`src/rtl/m_bpred_pkg.sv`:
```
// ============================================================================
// Module      : m_bpred_pkg
// Description : Shared RV32 constants and PC helper for the branch predictor.
// Revision    : 1.0 - initial release
// ============================================================================
`default_nettype none

package m_bpred_pkg;

    localparam int XLEN = 32;
    localparam logic [XLEN-1:0] PC_INC = 32'd4;

    function automatic logic [XLEN-1:0] f_next_seq(input logic [XLEN-1:0] pc);
        return pc + PC_INC;
    endfunction

endpackage

`default_nettype wire

```
`src/rtl/m_bpred_satcnt.sv`:
```
// ============================================================================
// Module      : m_satcnt
// Description : CBITS-wide saturating up/down counter with load and an
//               asynchronous reset value supplied on a port.
// Revision    : 1.0 - initial release
// ============================================================================
`default_nettype none

module m_satcnt #(
    parameter int CBITS = 2
) (
    input  logic             clk,
    input  logic             rst,
    input  logic [CBITS-1:0] i_rst_val,
    input  logic             i_inc,
    input  logic             i_dec,
    input  logic             i_load,
    input  logic [CBITS-1:0] i_load_val,
    output logic [CBITS-1:0] o_cnt
);

    localparam logic [CBITS-1:0] C_MAX = '1;

    logic [CBITS-1:0] r_cnt_q;
    logic [CBITS-1:0] w_cnt_d;

    always_comb begin
        w_cnt_d = r_cnt_q;
        if (i_load) begin
            w_cnt_d = i_load_val;
        end else if (i_inc && (r_cnt_q != C_MAX)) begin
            w_cnt_d = r_cnt_q + 1'b1;
        end else if (i_dec && (r_cnt_q != '0)) begin
            w_cnt_d = r_cnt_q - 1'b1;
        end
    end

    always_ff @(posedge clk or posedge rst) begin
        if (rst) begin
            r_cnt_q <= i_rst_val;
        end else begin
            r_cnt_q <= w_cnt_d;
        end
    end

    assign o_cnt = r_cnt_q;

endmodule

`default_nettype wire

```
`src/rtl/m_bpred.sv`:
```
// ============================================================================
// Module      : m_bpred
// Description : Direct-mapped BTB with per-entry saturating direction
//               counters plus resolved-branch / mispredict statistics.
// Revision    : 1.0 - initial release
// ============================================================================
`default_nettype none

module m_bpred
    import m_bpred_pkg::*;
#(
    parameter int ENTRIES = 16,
    parameter int CBITS   = 2,
    parameter int IDXW    = $clog2(ENTRIES),
    parameter int TAGW    = 30 - IDXW
) (
    input  logic            w_clk,
    input  logic            w_rst,
    input  logic [XLEN-1:0] w_pc,
    output logic            w_hit,
    output logic            w_ptkn,
    output logic [XLEN-1:0] w_ptgt,
    input  logic            w_upd,
    input  logic [XLEN-1:0] w_upc,
    input  logic            w_utkn,
    input  logic [XLEN-1:0] w_utgt,
    input  logic [XLEN-1:0] w_upred,
    input  logic            w_flush,
    output logic            w_mispred,
    output logic [XLEN-1:0] w_nbr,
    output logic [XLEN-1:0] w_nmis
);

    localparam logic [CBITS-1:0] C_CNT_RST = CBITS'((1 << (CBITS - 1)) - 1);
    localparam logic [CBITS-1:0] C_CNT_WT  = CBITS'(1 << (CBITS - 1));

    typedef struct packed {
        logic             valid;
        logic [TAGW-1:0]  tag;
        logic [XLEN-1:0]  target;
        logic [CBITS-1:0] cnt;
    } entry_t;

    function automatic logic [IDXW-1:0] f_idx(input logic [XLEN-1:0] pc);
        return pc[IDXW+1:2];
    endfunction

    function automatic logic [TAGW-1:0] f_tag(input logic [XLEN-1:0] pc);
        return pc[XLEN-1:IDXW+2];
    endfunction

    logic [ENTRIES-1:0]                r_valid_q, w_valid_d;
    logic [ENTRIES-1:0][TAGW-1:0]      r_tag_q,   w_tag_d;
    logic [ENTRIES-1:0][XLEN-1:0]      r_tgt_q,   w_tgt_d;
    logic [ENTRIES-1:0][CBITS-1:0]     w_cnt;
    logic [ENTRIES-1:0]                w_cinc, w_cdec, w_cload;
    logic [XLEN-1:0]                   r_nbr_q,  w_nbr_d;
    logic [XLEN-1:0]                   r_nmis_q, w_nmis_d;

    logic [IDXW-1:0] w_lidx, w_uidx;
    logic [TAGW-1:0] w_utag;
    logic            w_uhit;
    logic [XLEN-1:0] w_act;
    entry_t          w_lent;

    // Lookup sees only registered state, so a same-cycle update is not bypassed.
    always_comb begin
        w_lidx = f_idx(w_pc);
        w_lent = '{valid: r_valid_q[w_lidx], tag: r_tag_q[w_lidx],
                   target: r_tgt_q[w_lidx], cnt: w_cnt[w_lidx]};
        w_hit  = w_lent.valid && (w_lent.tag == f_tag(w_pc));
        w_ptkn = w_hit && w_lent.cnt[CBITS-1];
        w_ptgt = w_ptkn ? w_lent.target : f_next_seq(w_pc);
    end

    always_comb begin
        w_uidx    = f_idx(w_upc);
        w_utag    = f_tag(w_upc);
        w_uhit    = r_valid_q[w_uidx] && (r_tag_q[w_uidx] == w_utag);
        w_act     = w_utkn ? w_utgt : f_next_seq(w_upc);
        w_mispred = w_upd && (w_act != w_upred);
    end

    // Flush overrides any concurrent update for entry state.
    always_comb begin
        w_valid_d = r_valid_q;
        w_tag_d   = r_tag_q;
        w_tgt_d   = r_tgt_q;
        w_cinc    = '0;
        w_cdec    = '0;
        w_cload   = '0;
        if (w_flush) begin
            w_valid_d = '0;
        end else if (w_upd) begin
            if (w_uhit) begin
                if (w_utkn) begin
                    w_cinc[w_uidx]  = 1'b1;
                    w_tgt_d[w_uidx] = w_utgt;
                end else begin
                    w_cdec[w_uidx]  = 1'b1;
                end
            end else if (w_utkn) begin
                w_valid_d[w_uidx] = 1'b1;
                w_tag_d[w_uidx]   = w_utag;
                w_tgt_d[w_uidx]   = w_utgt;
                w_cload[w_uidx]   = 1'b1;
            end
        end
        w_nbr_d  = r_nbr_q  + {{(XLEN-1){1'b0}}, w_upd};
        w_nmis_d = r_nmis_q + {{(XLEN-1){1'b0}}, w_mispred};
    end

    always_ff @(posedge w_clk or posedge w_rst) begin
        if (w_rst) begin
            r_valid_q <= '0;
            r_tag_q   <= '0;
            r_tgt_q   <= '0;
            r_nbr_q   <= '0;
            r_nmis_q  <= '0;
        end else begin
            r_valid_q <= w_valid_d;
            r_tag_q   <= w_tag_d;
            r_tgt_q   <= w_tgt_d;
            r_nbr_q   <= w_nbr_d;
            r_nmis_q  <= w_nmis_d;
        end
    end

    for (genvar gi = 0; gi < ENTRIES; gi++) begin : g_cnt
        m_satcnt #(
            .CBITS(CBITS)
        ) u_cnt (
            .clk        (w_clk),
            .rst        (w_rst),
            .i_rst_val  (C_CNT_RST),
            .i_inc      (w_cinc[gi]),
            .i_dec      (w_cdec[gi]),
            .i_load     (w_cload[gi]),
            .i_load_val (C_CNT_WT),
            .o_cnt      (w_cnt[gi])
        );
    end

    assign w_nbr  = r_nbr_q;
    assign w_nmis = r_nmis_q;

    // Byte-offset bits and non-MSB counter bits do not affect any output.
    logic w_unused_ok;
    assign w_unused_ok = &{1'b0, w_pc[1:0], w_upc[1:0], w_lent};

endmodule

`default_nettype wire

```
`config.mk`:
```
export PLATFORM = asap7
export DESIGN_NAME = m_bpred
export DESIGN_NICKNAME = d
export VERILOG_FILES = /design/src/rtl/m_bpred_pkg.sv /design/src/rtl/m_bpred_satcnt.sv /design/src/rtl/m_bpred.sv
export SDC_FILE = /design/constraint.sdc
export NUM_CORES = 2
export LEC_CHECK = 0
export BUFFER_PORTS_ARGS = -buffer_cell BUFx2_ASAP7_75t_R
export CAP_MARGIN = 20
export CORE_MARGIN = 2
export CORE_UTILIZATION = 68
export CORNER = TC
export DETAILED_ROUTE_END_ITERATION = 16
export PLACE_DENSITY = 0.95
export SKIP_CTS_REPAIR_TIMING = 1
export SLEW_MARGIN = 20
export SYNTH_ARGS = -nofsm -noshare
export SYNTH_HDL_FRONTEND = slang
export SYNTH_SLANG_ARGS = --single-unit
```
`constraint.sdc`:
```
# times in ps, capacitances in fF
create_clock -name w_clk -period 16800 [get_ports w_clk]
set_input_delay 5040 -clock w_clk [delete_from_list [all_inputs] [get_ports w_clk]]
set_output_delay 5040 -clock w_clk [all_outputs]
set_load 0.5 [all_outputs]
```
==> results.json <==
{
  "tns_ps": 0,
  "drive_gt1_share_pct": 32.5,
  "synth_comb_area_leader": "simple AND/OR/NAND/NOR gates",
  "slowest_stage": "INVx3",
  "grtUsagem2_pct": 36.7,
  "area_delta_synth_final_pct": 7.26,
  "wirelength_microns": 25300,
  "grt_util_m4_pct": 7.96,
  "path_class": "primary input to output pin",
  "fin_skew_ps": 20.7,
  "path_max_fanout": 89,
  "yosys_warnings": 1,
  "port_buffers": 231,
  "io-pin-count": 232,
  "hold_viol_final": 0,
  "synth-compound-area-share_pct": 23.6,
  "critPathTopFamily": "buffers and inverters",
  "grt_use_m3_pct": 34.6,
  "ys_ff_latch": 1040,
  "drv_slew": 0,
  "dr.first_iter.drc_count": 2593,
  "grt_max_degree": 173,
  "critPathLaunchType": "primary input",
  "status": "complete, no violations",
  "grt_pass1_wl_microns": 36800,
  "yosysSeqAreaShare_pct": 42.1,
  "top_usage_layer": "M2",
  "htreeDepth": 2,
  "cts_sinks": 1040,
  "postRouteAntennaNets": 0,
  "die_w_microns": 41.1,
  "postSynthCellCount": 6973,
  "gp_congestion": 0.647,
  "fin_hold_ws_ps": 56.8,
  "synthAdderAreaFrac_pct": 0,
  "tightestPinTransition_ps": 295,
  "synthArstFlopShare_pct": 100,
  "min_period_ps": 10889,
  "finalCritPeriodShare_pct": 64.8,
  "start_util_pct": 68.9,
  "crit_arrival_ps": 5849,
  "num_vias": 72400,
  "dpl_worst_slack_ps": 5984,
  "worstPathRequired_ps": 11760,
  "hp-class": "register to register",
  "rows": 136,
  "finalWorstSetupSlack_ps": 5911,
  "globalRouteOverflowTotal": 0,
  "tritoncts": "done",
  "cp_num_buf_inv": 5,
  "grtUsageTotal_pct": 17.1,
  "drcViolationCount": 0,
  "fmax_mhz": 91.8,
  "clk_pin_slew_worst_paths_ps": 23,
  "p_leak_nw": 748,
  "clkLatencyLatePin_ps": 124,
  "numCtsBuffers": 55,
  "antenna_cells": 0,
  "via_per_inst": 8.87,
  "cts_root_buf": "BUFx8",
  "p_per_area_nw_per_um2": 195,
  "path_cells": "BUFx8 > INVx3 > BUFx3 > OA211x2 > OR3x1 > OA211x2 > NOR2x1 > XOR2x2 > AND4x1 > AND4x1 > AND5x1 > BUFx3 > OR2x2 > OA21x2 > BUFx2",
  "dieArea_sq_um": 1690,
  "peakVddDrop_v": 0.000129,
  "slowest_delay_ps": 122,
  "worst_setup_path_end_kind": "output pin",
  "fin_nets": 7907,
  "core_sq_um": 1360,
  "avgSynthCellArea_sq_um": 0.134,
  "max_cap_viol_count": 0,
  "clk_path_buf_depth": 3,
  "setup_viol_count_final": 0,
  "synth_xor_area_share_pct": 2.74,
  "synth_cell_types": 37,
  "die_y_microns": 41.1,
  "hpwl_microns": 15500,
  "rsz0062_at_grt": "no",
  "first_global_vias": 62700,
  "wire_per_inst_microns": 3.10,
  "drt_first_pass_iters": 6,
  "synthSimpleGateAreaFrac_pct": 23.8,
  "synth_top_flop_cell": "DFFASRHQNx1",
  "relSlewSlack_pct": 7.82,
  "netlist_area_sq_um": 937
}
==> where the power goes <==
part           switching [mW]  internal (mW)  total, mW
clock                  0.0272         0.0267     0.0539
combinational          0.0248         0.0278     0.0532
sequential            0.00916         0.0792     0.0886
total                  0.0612          0.134      0.196
==> flip-flops by register name, summed over array words and instances (netlist names) <==
name / flops
r_tgt_q: 512
r_tag_q: 416
g_cnt.u_cnt.o_cnt: 32
w_nbr: 32
w_nmis: 32
r_valid_q: 16
==> stage by stage <==
step	power [mW]	area (sq um)	utilization, %	cells
finish	0.196	1000	73.8	8158
global route	0.199	1000	73.8	8158
CTS	0.193	997	73.3	8139
detailed placement	0.141	973	71.5	8039
global placement	0.140	972	71.5	8035
floorplan	0.139	982	-	8012
==> placed cells by master, fill, tap and decap left out, types with 6 or more instances in the layout <==
cell type	Yosys	routed
AO221x1	17	17
AOI211x1	9	9
OR3x1	347	347
OA211x2	626	626
NOR2x1	80	80
TIEHIx1	1	1040
BUFx8	0	20
OR4x1	44	44
AO32x1	9	9
OA33x2	17	17
BUFx6f	0	32
INVx1	629	622
INVx4	0	10
AND5x1	38	38
AO22x1	8	8
INVx3	0	9
AO21x1	161	161
OAI21x1	71	71
AOI22x1	6	6
XNOR2x2	125	125
NOR3x1	7	7
BUFx3	3	50
OAI22x1	8	8
AOI21x1	30	30
NAND2x1	1464	1464
BUFx24	0	13
OA21x2	1028	1028
AND2x2	97	97
BUFx16f	0	54
AND3x1	169	169
NAND3x1	11	11
OA22x2	8	8
OA31x2	9	9
BUFx2	623	231
OR5x1	10	10
AND4x1	85	85
BUFx10	0	9
DFFASRHQNx1	1040	1040
XOR2x2	35	35
OR2x2	143	143
==> synth_stat cells, types with 9 or more instances <==
cell         count  share of area (%)
NAND2x1       1464                 14
OA33x2          17               0.26
OA211x2        626                7.8
OR2x2          143                1.3
INVx1          629                2.9
OR4x1           44               0.48
AND4x1          85               0.93
AND2x2          97               0.91
AOI211x1         9               0.17
OAI21x1         71               0.88
BUFx2          623                4.8
AO221x1         17               0.26
DFFASRHQNx1   1040                 42
NOR2x1          80               0.75
OA31x2           9               0.21
XNOR2x2        125                2.1
OR5x1           10               0.12
AO32x1           9               0.11
AND3x1         169                1.6
XOR2x2          35               0.60
OR3x1          347                3.2
NAND3x1         11               0.19
AO21x1         161                1.5
OA21x2        1028                 11
AND5x1          38               0.47
AOI21x1         30               0.37
==> worst register-to-register path: cells and delay by family, from the launching register on <==
family | cells | stage delay, ps
and+or+nand+nor | 8 | 439
buffers and inverters | 1 | 89
AOI/OAI and AO/OA | 2 | 108
DFF | 1 | 71
==> logic make-up (layout without fill, tap and decap cells) <==
group           count (synthesis)  count (layout)
flops                        1040            1040
xor+xnor                      160             160
compound gates               2022            2022
buf+inv                      1255            1060
other cells                     1            1040
simple gates                 2495            2495
==> final cells by class <==
type                            instances  area [sq um]
Multi-Input combinational cell       4677           469
Sequential cell                      1040           394
Tap cell                              341          9.94
Clock inverter                         22          3.82
Clock buffer                           78          20.6
Fill cell                            5797           356
Timing Repair Buffer                  331          33.6
Tie cell                             1040          45.5
Inverter                              629          27.7
==> routing by layer <==
metal | share of wire (%) | vias up | routed length [microns]
M7 | 0.10 | - | 26
M6 | 0.35 | 8 | 89
M5 | 4.7 | 85 | 1190
M4 | 23 | 1019 | 5730
M3 | 48 | 8965 | 12200
M2 | 24 | 38300 | 6050
M1 | - | 24000 | -
==> path summary, 6_finish.rpt <==
check / slack [ps] / cells after the start / start / end
worst max-delay path: 5911 / 15 / w_pc[2] / w_ptgt[10]
worst min-delay path: 57 / 1 / r_valid_q[12] / r_valid_q[12]
worst max register to register: 16065 / 11 / r_tag_q[407] / r_tag_q[368]
worst min register to register: 57 / 1 / r_valid_q[12] / r_valid_q[12]
max in group asynchronous: 11247 / 8 / w_rst / r_tag_q[32]
min in group asynchronous: 4938 / 2 / w_rst / w_nbr[10]
Power figures use the tool's default switching activity.
